## src/rtl/adder_share_arbiter.sv

```systemverilog
// Round-robin share of one 8-bit adder between two valid/ready requesters.
// Optional grant statistics counters: define ADDER_ARB_STATS_EN.

module adder_8bit (
    input  logic [7:0] a,
    input  logic [7:0] b,
    output logic [7:0] sum,
    output logic       carry
);

    assign {carry, sum} = {1'b0, a} + {1'b0, b};

endmodule

module adder_share_arbiter #(
    parameter bit START_PRIO = 1'b0,
    parameter int CNT_W      = 16
) (
    input  logic       clk,
    input  logic       rst,
    input  logic       req_valid0,
    input  logic [7:0] req_a0,
    input  logic [7:0] req_b0,
    output logic       req_ready0,
    input  logic       req_valid1,
    input  logic [7:0] req_a1,
    input  logic [7:0] req_b1,
    output logic       req_ready1,
    output logic       resp_valid,
    input  logic       resp_ready,
    output logic [7:0] resp_sum,
    output logic       resp_carry,
    output logic       resp_id,
    output logic       busy
`ifdef ADDER_ARB_STATS_EN
    ,
    output logic [CNT_W-1:0] gnt_cnt0,
    output logic [CNT_W-1:0] gnt_cnt1
`endif
);

    typedef enum logic [1:0] {
        IDLE,
        CALC,
        RESP
    } state_t;

    state_t     state;
    logic       prio;
    logic [7:0] op_a;
    logic [7:0] op_b;
    logic       op_id;
    logic [7:0] sum;
    logic       carry;
    logic       grant0;
    logic       grant1;

    always_comb begin
        grant0 = 1'b0;
        grant1 = 1'b0;
        unique case (1'b1)
            (req_valid0 && req_valid1): begin
                grant0 = !prio;
                grant1 = prio;
            end
            (req_valid0 && !req_valid1): grant0 = 1'b1;
            (!req_valid0 && req_valid1): grant1 = 1'b1;
            default: ;
        endcase
    end

    assign req_ready0 = (state == IDLE) && grant0;
    assign req_ready1 = (state == IDLE) && grant1;
    assign busy       = (state != IDLE);

    adder_8bit u_add (op_a, op_b, sum, carry);

    always_ff @(posedge clk) begin
        if (rst) begin
            state      <= IDLE;
            prio       <= START_PRIO;
            op_a       <= 8'd0;
            op_b       <= 8'd0;
            op_id      <= 1'b0;
            resp_valid <= 1'b0;
            resp_sum   <= 8'd0;
            resp_carry <= 1'b0;
            resp_id    <= 1'b0;
        end else begin
            case (state)
                IDLE: begin
                    if (req_ready0 || req_ready1) begin
                        op_a  <= req_ready1 ? req_a1 : req_a0;
                        op_b  <= req_ready1 ? req_b1 : req_b0;
                        op_id <= req_ready1;
                        // Winner loses priority to the other side.
                        prio  <= !req_ready1;
                        state <= CALC;
                    end
                end
                CALC: begin
                    resp_sum   <= sum;
                    resp_carry <= carry;
                    resp_id    <= op_id;
                    resp_valid <= 1'b1;
                    state      <= RESP;
                end
                RESP: begin
                    if (resp_ready) begin
                        resp_valid <= 1'b0;
                        state      <= IDLE;
                    end
                end
                default: state <= IDLE;
            endcase
        end
    end

`ifdef ADDER_ARB_STATS_EN
    always_ff @(posedge clk) begin
        if (rst) begin
            gnt_cnt0 <= '0;
            gnt_cnt1 <= '0;
        end else begin
            if (req_ready0 && (gnt_cnt0 != '1))
                gnt_cnt0 <= gnt_cnt0 + CNT_W'(1);
            if (req_ready1 && (gnt_cnt1 != '1))
                gnt_cnt1 <= gnt_cnt1 + CNT_W'(1);
        end
    end
`else
    logic [CNT_W-1:0] unused_cnt;
    assign unused_cnt = '0;
`endif

endmodule
```

## config.mk

```make
export PLATFORM = asap7
export DESIGN_NAME = adder_share_arbiter
export DESIGN_NICKNAME = d
export VERILOG_FILES = /design/src/rtl/adder_share_arbiter.sv
export SDC_FILE = /design/constraint.sdc
export NUM_CORES = 1
export LEC_CHECK = 0
export BUFFER_PORTS_ARGS = -buffer_cell BUFx2_ASAP7_75t_R
export CAP_MARGIN = 10
export CELL_PAD_IN_SITES_DETAIL_PLACEMENT = 1
export CELL_PAD_IN_SITES_GLOBAL_PLACEMENT = 1
export CORE_UTILIZATION = 46
export CORNER = BC
export CTS_CLUSTER_SIZE = 30
export DETAILED_ROUTE_END_ITERATION = 16
export PLACE_DENSITY = 0.89
export SLEW_MARGIN = 20
export SYNTH_ARGS = -nofsm -noshare
export SYNTH_HDL_FRONTEND = slang
export SYNTH_SLANG_ARGS = --single-unit
```

## constraint.sdc

```tcl
# times in ps, capacitances in fF
create_clock -name clk -period 450 [get_ports clk]
set_clock_uncertainty 10 [all_clocks]
set_input_delay 90 -clock clk [delete_from_list [all_inputs] [get_ports clk]]
set_output_delay 90 -clock clk [all_outputs]
set_load 1 [all_outputs]
```

==> results of run 1 <==
-- area by class of cell --
| class | instances | area, um^2 |
|---|---|---|
| inverter | 30 | 1.44 |
| multi-input combinational | 111 | 14.7 |
| clock inverter | 1 | 0.0729 |
| timing repair buffer | 50 | 3.65 |
| clock buffer | 7 | 0.714 |
| sequential | 31 | 9.04 |
| fill | 392 | 23.1 |
| tap | 54 | 1.57 |
-- metrics by stage --
| step | hold WS [ps] | std cells |
|---|---|---|
| floorplan | 30.6 | 179 |
| global placement | 32.4 | 276 |
| detailed placement | 32.0 | 276 |
| CTS | 33.6 | 284 |
| global route | 35.2 | 284 |
| finish | 33.4 | 284 |
-- logic make-up (layout without fill, tap and decap cells) --
group | Yosys count | in the layout
and+or+nand+nor | 41 | 41
adders and majority gates | 5 | 5
buffers and inverters | 37 | 88
DFF | 31 | 31
AOI/OAI and AO/OA | 55 | 55
xor gates and xnor gates | 10 | 10
-- sequential cells by signal (all words and copies together), names as in the netlist --
register / cells
resp_carry: 1
resp_id: 1
state: 2
op_a: 8
resp_sum: 8
op_id: 1
resp_valid: 1
prio: 1
op_b: 8
-- power by group through the flow --
stage	logic [uW]	clock network, uW	registers (uW)
floorplan	77.5	0	135
global placement	92.5	0	137
detailed placement	93.6	0	137
CTS	94.0	74.5	133
global route	97.5	77.8	134
finish	93.7	74.1	133
-- worst min path at each step --
| stage | from | to | slack (ps) | depth (start not counted) |
|---|---|---|---|---|
| final | resp_carry | resp_carry | 33 | 1 |
| after global routing | resp_carry | resp_carry | 35 | 1 |
| after floorplan | resp_carry | resp_carry | 31 | 1 |
| after detailed placement | resp_carry | resp_carry | 32 | 1 |
| after global placement | resp_carry | resp_carry | 32 | 1 |
| after CTS | resp_carry | resp_carry | 34 | 1 |
-- metal layers --
layer  up-vias  track usage  routed length [um]
M3         121        0.135                 233
M7           -            0                   0
M5           0       0.0245                  16
M4          20       0.0482                  67
M2         987        0.162                 204
M6           0            0                   0
M1         740            -                   -
-- critical path: cells and delay by family --
| kind | cells | cell delay, ps |
|---|---|---|
| simple gates | 2 | 70 |
| buf+inv | 3 | 55 |
-- placed cells by master, fill, tap and decap left out, types with 2 or more instances in the layout --
master,n
OA211x2,8
DFFHQNx1,31
AO21x1,5
AO222x2,8
BUFx2,55
AO221x1,2
AND2x4,8
XOR2x2,4
INVx1,27
OA21x2,3
NAND2x1,4
OAI22x1,8
OR4x1,3
AOI211x1,11
AND2x2,9
OR3x1,4
MAJx2,4
NOR2x1,5
OA22x2,4
OR2x2,2
XNOR2x2,6
==> results_dict.tcl, run 1 <==
set metrics [dict create \
    cts.sinks 31 \
    grt_max_degree 18 \
    path_cells "BUFx2 -> AND2x2 -> OR3x1 -> INVx4 -> BUFx2" \
    drc 0 \
    power_uw 301 \
    ant_nets 0 \
    die_area_um2 90.2 \
    dp_hpwl_um 403 \
    drt-initial-drc-count 39 \
    cp_max_fo 10 \
    seq_power_share 0.442 \
    min_period_ps 320 \
    netSwitchingPower_uw 92.7 \
    cts_tree "built" \
    power_density_nw_per_um2 9640 \
    routed_wl_um 522 \
    clockPowerShare 0.246 \
    cp-endpoint "req_ready1" \
    final_hold_viol_count 0 \
    synth_most_common_cell "DFFHQNx1" \
    hold_path_class "flip-flop to flip-flop" \
    insertion_delay_ps 38 \
    antennaDiodeCount 0 \
    cp_common_cell "BUFx2" \
    io_buffers 50 \
    cts_resized 0 \
    clkSlewWorstSetupHoldPaths_ps 23 \
    leakage_uw 0.0182 \
    finalSetupTns_ps 0 \
    slowest_delay_ps 56 \
    switching_share 0.308 \
    r2r-end "op_a[7]" \
    final_nets 267 \
    initial_core_util 0.476 \
    fmax_mhz 3130 \
    critPathLaunch "req_valid0" \
    synth-compound-area-share 0.309 \
    ioPinCount 51 \
    ir_drop_mv 1.68 \
    p_int_uw 208 \
    synth_comb_area_leader "compound AO/OA/AOI/OAI gates" \
    cp.arrival_ps 220 \
    maxSlewViolCount 0 \
    cp.required_ps 350 \
    p_comb_frac 0.311 \
    grt_pass1_vias 1795 \
    grt_overflow 0 \
    rsz0062_at_grt "no" \
    endpoint_kind "primary output" \
    setup_slack_ps 130 \
    placed_cell_area_um2 30.4 \
    pre_cts_ws_ps 132 \
    cts_buffers 5 \
    worst_pin_slew_ps 116 \
    synth_area_leader_cell "DFFHQNx1" \
    cts_setup_buffers 0 \
    ctsHtreeMaxLevel 2 \
    first_pass_iters 4 \
    vias 1868 \
    yosys-top-cells-area "DFFHQNx1, AOI211x1, AO222x2, INVx1, AND2x4" \
    critical_path_class "input pin to primary output" \
    drive_above_1_share 0.530 \
    setup_viol 0 \
    synth_ff_type "DFFHQNx1" \
    final_area_um2 31.2 \
    synthAdderAreaFrac 0.0282 \
    chipHeight_um 9.50 \
    r2r_cells 5 \
    clock_tree.buffer_depth 2 \
    period_share 0.711 \
    core_area_um2 54.3 \
    yosys.area.top_type_share 0.349 \
    wl_per_cell_um 1.84 \
    postSynthAreaPerCell_um2 0.144 \
    synth_simple_gate_area_frac 0.170 \
    max_slew_margin 0.639 \
    r2r_start "state[1]" \
    cts_hold_buf 0 \
    row_count 27 \
    r2r_slack_ps 236 \
    cts_root_buffer "BUFx2" \
    syn-cell-area_um2 25.9 \
    synth-xor-area-share 0.0620 \
    vias_per_cell 6.58 \
    area_growth_pct 20.6 \
    synth-seq-cells 31 \
    cp_slowest_cell "OR3x1" \
    syn-num-nets 217 \
    synthTopCellsByCount "DFFHQNx1, INVx1, AOI211x1" \
    grtUsageTotal 0.0752 \
    synthArstFlopShare 0 \
    syn_inst 179 \
    utilization 0.574 \
    start_kind "input pin" \
    synth_cell_type_count 39 \
    place_congestion 0.533 \
    status "completed" \
    cap_violations 0 \
    ys_seq_area_frac 0.349 \
    grt_pass1_wl_um 840 \
    die_w_um 9.50 \
    yosysWarnings 1 \
]
No activity file was read; power rests on OpenSTA's default activity.
==> run 2, diff against run 1 <==
--- a/config.mk
+++ b/config.mk
@@ -5,15 +5,16 @@
 export SDC_FILE = /design/constraint.sdc
 export NUM_CORES = 1
 export LEC_CHECK = 0
+export ABC_AREA = 1
 export BUFFER_PORTS_ARGS = -buffer_cell BUFx2_ASAP7_75t_R
 export CAP_MARGIN = 10
 export CELL_PAD_IN_SITES_DETAIL_PLACEMENT = 1
 export CELL_PAD_IN_SITES_GLOBAL_PLACEMENT = 1
-export CORE_UTILIZATION = 46
+export CORE_UTILIZATION = 37
 export CORNER = BC
 export CTS_CLUSTER_SIZE = 30
 export DETAILED_ROUTE_END_ITERATION = 16
-export PLACE_DENSITY = 0.89
+export PLACE_DENSITY = 0.79
 export SLEW_MARGIN = 20
 export SYNTH_ARGS = -nofsm -noshare
 export SYNTH_HDL_FRONTEND = slang
==> constraint.sdc (replaced) <==
# times in ps, capacitances in fF
create_clock -name clk -period 270 [get_ports clk]
set_clock_uncertainty 10 [all_clocks]
set_input_delay 54 -clock clk [delete_from_list [all_inputs] [get_ports clk]]
set_output_delay 54 -clock clk [all_outputs]
set_load 1 [all_outputs]
==> run 2 against run 1 <==
- design area is 2.1% higher
- sequential power grew 65%
- final cell count up 13%
- total power up 63%
- register-to-register slack worse by 160 ps
- die area is 20% higher
- global-route usage shrank 1.7 points
- largest power group unchanged
==> results_dict.tcl, run 2 <==
set metrics [dict create \
    endpoint_kind "primary output" \
    grt_overflow 0 \
    leakage_uw 0.0178 \
    syn-num-nets 245 \
    power_density_nw_per_um2 15400 \
    pre_cts_ws_ps 58.3 \
    wl_m3_um 216 \
    ctsHtreeMaxLevel 2 \
    dp_hpwl_um 397 \
    wl_per_cell_um 1.48 \
    grt_pass1_vias 1879 \
    top_regs "op_a: 8 flops, op_b: 8 flops, resp_sum: 8 flops" \
    insertion_delay_ps 37 \
    start_kind "flip-flop" \
    yosys-top-cells-area "DFFHQNx1, OAI21x1, INVx1, OA21x2, AOI221x1" \
    cap_violations 0 \
    yosysWarnings 1 \
    synth_area_leader_cell "DFFHQNx1" \
    vias 1821 \
    ys_seq_area_frac 0.345 \
    r2r_cells 8 \
    synth_ff_type "DFFHQNx1" \
    chipHeight_um 10.4 \
    r2r_start "op_b[0]" \
    routed_wl_um 475 \
    synth_most_common_cell "INVx1" \
    drc 0 \
    drive_above_1_share 0.414 \
    min_period_ps 239 \
    cp.arrival_ps 175 \
    critPathLaunch "state[0]" \
    synth-seq-cells 31 \
    rsz0062_at_grt "no" \
    cts_resized 0 \
    synthArstFlopShare 0 \
    yosys.area.top_type_share 0.345 \
    place_congestion 0.503 \
    dr_wl_m4_um 42 \
    final_nets 298 \
    cts_setup_buffers 0 \
    clkSlewWorstSetupHoldPaths_ps 24 \
    final_cell_mix "BUFx2, INVx1, DFFHQNx1" \
    ioPinCount 51 \
    status "completed" \
    holdWs_ps 19.2 \
    worst_pin_slew_ps 64.2 \
    core_area_um2 67.8 \
    die_w_um 10.4 \
    clock_tree.buffer_depth 2 \
    setup_viol 0 \
    row_count 30 \
    synthTopCellsByCount "INVx1, DFFHQNx1, OA21x2, OAI21x1, NAND2x1" \
    power_uw 492 \
    grt_pass1_wl_um 816 \
    fmax_mhz 4190 \
    drt-initial-drc-count 8 \
    synth_cell_type_count 25 \
    area_growth_pct 21.7 \
    vias_per_cell 5.67 \
    cts_buffers 5 \
    postSynthAreaPerCell_um2 0.127 \
    cp.required_ps 206 \
    drt-m2-wl_um 198 \
    hold_path_class "input pin to flip-flop" \
    maxSlewViolCount 0 \
    grtUsageTotal 0.0577 \
    io_buffers 50 \
    final_hold_viol_count 0 \
    max_slew_margin 0.799 \
    critical_path_class "flip-flop to primary output" \
    ant_nets 0 \
    initial_core_util 0.386 \
    syn_inst 207 \
    finalSetupTns_ps 0 \
    cp-endpoint "req_ready0" \
    cts_hold_buf 0 \
    num-fill-cells 465 \
    ir_drop_mv 2.80 \
    grt_max_degree 22 \
    first_pass_iters 2 \
    cts.sinks 31 \
    r2r_slack_ps 76 \
    syn-cell-area_um2 26.2 \
    cts_root_buffer "BUFx2" \
    r2r-end "resp_sum[6]" \
    cp_max_fo 14 \
    cts_tree "built" \
    period_share 0.884 \
    mostFrequentLayoutCell "BUFx2" \
    die_area_um2 108 \
    setup_slack_ps 31.2 \
    antennaDiodeCount 0 \
]
==> run 2: worst min path at each step <==
stage           startpoint           to  slack, ps  depth (start not counted)
2_1_floorplan  resp_sum[1]  resp_sum[1]         25                          1
3_3_place_gp   resp_sum[1]  resp_sum[1]         26                          1
3_5_place_dp   resp_sum[1]  resp_sum[1]         26                          1
4_1_cts          req_a0[5]      op_a[5]         19                          3
5_1_grt          req_a0[5]      op_a[5]         17                          3
6_report         req_a0[6]      op_a[6]         19                          3
==> run 2: power breakdown <==
part / switching (uW) / total [uW] / internal [uW]
logic: 75.4 / 149 / 73.7
registers: 19.0 / 219 / 200
clock network: 62.6 / 123 / 60.7
total: 157 / 492 / 335
==> run 2: worst max-delay path: stages (launching register included) <==
cell and delay (ps):
DFFHQNx1 55, NAND2x2 22, NOR2x1 34, BUFx2 25
==> run 2: cells by family after synthesis <==
| logic type | Yosys count | synth area share |
|---|---|---|
| AND/OR/NAND/NOR | 38 | 0.135 |
| buffers and inverters | 52 | 0.104 |
| AO/OA/AOI/OAI | 75 | 0.347 |
| XOR/XNOR | 10 | 0.0612 |
| adder cells (fa/ha/maj) | 1 | 0.00780 |
| flip-flops | 31 | 0.345 |
==> run 2: area by class of cell <==
class,instances,area [um^2],area share
tap,60,1.75,0.0549
inverter,46,2.04,0.0640
multi-input combinational,124,14.4,0.453
clock inverter,1,0.0729,0.00229
timing repair buffer,52,3.82,0.120
clock buffer,7,0.714,0.0224
sequential,31,9.04,0.284
==> run 2: routing by layer <==
metal / part of all wire / GRT usage
M4: 0.088 / 0.0270
M3: 0.45 / 0.109
M7: 0 / 0
M5: 0.036 / 0.0219
M6: 0 / 0
M2: 0.42 / 0.125
==> run 2: per-stage QoR <==
step | area [um^2] | instances | utilization
after floorplan | 26.2 | 207 | -
after detailed placement | 31.1 | 313 | 0.458
after CTS | 31.9 | 321 | 0.470
after global routing | 31.9 | 321 | 0.470
final | 31.9 | 321 | 0.470
after global placement | 31.1 | 313 | 0.458
==> run 3, diff against run 2 <==
--- a/config.mk
+++ b/config.mk
@@ -10,10 +10,12 @@
 export CAP_MARGIN = 10
 export CELL_PAD_IN_SITES_DETAIL_PLACEMENT = 1
 export CELL_PAD_IN_SITES_GLOBAL_PLACEMENT = 1
+export CORE_MARGIN = 3
 export CORE_UTILIZATION = 37
 export CORNER = BC
 export CTS_CLUSTER_SIZE = 30
 export DETAILED_ROUTE_END_ITERATION = 16
+export HOLD_SLACK_MARGIN = 15.0
 export PLACE_DENSITY = 0.79
 export SLEW_MARGIN = 20
 export SYNTH_ARGS = -nofsm -noshare
==> constraint.sdc (replaced) <==
# times in ps, capacitances in fF
create_clock -name clk -period 210 [get_ports clk]
set_clock_uncertainty 10 [all_clocks]
set_input_delay 42 -clock clk [delete_from_list [all_inputs] [get_ports clk]]
set_output_delay 42 -clock clk [all_outputs]
set_load 1 [all_outputs]
==> run 3 against run 2 <==
- critical path depth did not move
- clock-buffer cell count rose by 1
- die area rose by 92%
- global-route usage fell by 2.1 points
- via count rose by 5.9%
==> results_dict.tcl, run 3 (synthesis gave the netlist of run 2 again) <==
set metrics [dict create \
    cts_root_buffer "BUFx2" \
    grt_pass1_wl_um 992 \
    cp.arrival_ps 157 \
    worst_pin_slew_ps 54.7 \
    setup_slack_ps 1.39 \
    chipHeight_um 14.4 \
    start_kind "flip-flop" \
    whs_path_depth 3 \
    rsz0062_at_grt "yes" \
    maxSlewViolCount 0 \
    path_cells "NAND2x2 -> NOR2x2 -> BUFx2" \
    r2r_cells 8 \
    dp_hpwl_um 516 \
    fmax_mhz 4790 \
    mostFrequentLayoutCell "BUFx2" \
    vias 1929 \
    row_count 30 \
    pre_cts_ws_ps 18.4 \
    cp_slowest_cell "DFFHQNx2" \
    power_density_nw_per_um2 18900 \
    final_area_um2 33.4 \
    core_area_um2 67.8 \
    finalSetupTns_ps 0 \
    leakage_uw 0.0188 \
    die_w_um 14.4 \
    routed_wl_um 622 \
    top_regs "op_a: 8 flops, op_b: 8 flops, resp_sum: 8 flops" \
    critical_path_class "flip-flop to primary output" \
    ctsHtreeMaxLevel 2 \
    insertion_delay_ps 37 \
    place_congestion 0.515 \
    first_pass_iters 2 \
    final_nets 317 \
    final_cell_mix "BUFx2, INVx1, DFFHQNx1" \
    min_period_ps 209 \
    slowest_delay_ps 55 \
    ir_drop_mv 3.75 \
    ant_nets 0 \
    power_uw 631 \
    io_buffers 50 \
    cts.sinks 31 \
    status "completed" \
    final_hold_viol_count 0 \
    cts_buffers 5 \
    die_area_um2 208 \
    endpoint_kind "primary output" \
    cts_tree "built" \
    wl_per_cell_um 1.83 \
    antennaDiodeCount 0 \
    placed_cell_area_um2 31.2 \
    area_growth_pct 27.4 \
    cp.required_ps 158 \
    grt_pass1_vias 2031 \
    max_slew_margin 0.829 \
    period_share 0.993 \
    grt_overflow 0 \
    drt-initial-drc-count 21 \
    cp_max_fo 11 \
    hold_path_class "input pin to flip-flop" \
    drive_above_1_share 0.464 \
    drc 0 \
    grtUsageTotal 0.0371 \
    cap_violations 0 \
    vias_per_cell 5.67 \
    clkSlewWorstSetupHoldPaths_ps 23 \
    grt_max_degree 19 \
    setup_viol 0 \
    clock_tree.buffer_depth 2 \
    initial_core_util 0.386 \
    ioPinCount 51 \
]
[run 3: cell count changes in the layout (fill, tap and decap cells not counted), sizes merged]
cell,before,now
BUF,59,79
INV,47,46
[run 3: cell type report]
type	instances	area, um^2
inverters	46	2.04
repair buffers	71	5.31
flip-flops and latches	31	9.05
fillers	491	34.4
well taps	60	1.75
multi-input cells	124	14.6
clock buffers	8	0.671
[run 3: what timing repair did]
item,in CTS,in global routing
pin swaps,2,2
resized for setup,4,0
endpoints found under the hold margin,9,0
endpoints found under the setup margin,2,2
hold buffers,17,0
setup buffers,0,1
[run 3: routing by layer]
layer / global-route usage / up-vias / part of all wire / routed length, um
M7: 0 / - / 0 / 0
M5: 0.0189 / 0 / 0.064 / 40
M1: - / 816 / - / -
M3: 0.0644 / 76 / 0.42 / 264
M2: 0.0659 / 1012 / 0.35 / 216
M4: 0.0349 / 25 / 0.16 / 101
M6: 0 / 0 / 0 / 0
[run 3: report_power, final]
group          switching [uW]  internal, uW  leakage (uW)  total, uW
Clock                    78.6          60.9      0.000435        139
Combinational             104           106        0.0133        210
Sequential               24.2           258       0.00506        282
Total                     206           425        0.0188        631
[run 3: metrics by stage]
step                hold WS [ps]  instances   util
finish                      19.5        340  0.492
global route                17.6        340  0.492
CTS                         19.0        339  0.491
detailed placement          26.9        314  0.461
global placement            26.4        314  0.461
floorplan                   25.1        207      -
[run 3: final timing paths]
kind               start          end  slack (ps)
max             state[0]   req_ready1           1
min reg2reg  resp_sum[1]  resp_sum[1]          27
max reg2reg      op_b[1]  resp_sum[6]          19
min            req_b0[7]      op_b[7]          20
[run 3: critical path: cells and delay by family, from the launching register on]
family,cells,cell delay [ps]
AND/OR/NAND/NOR,2,40
flip-flops,1,55
buffers and inverters,1,20
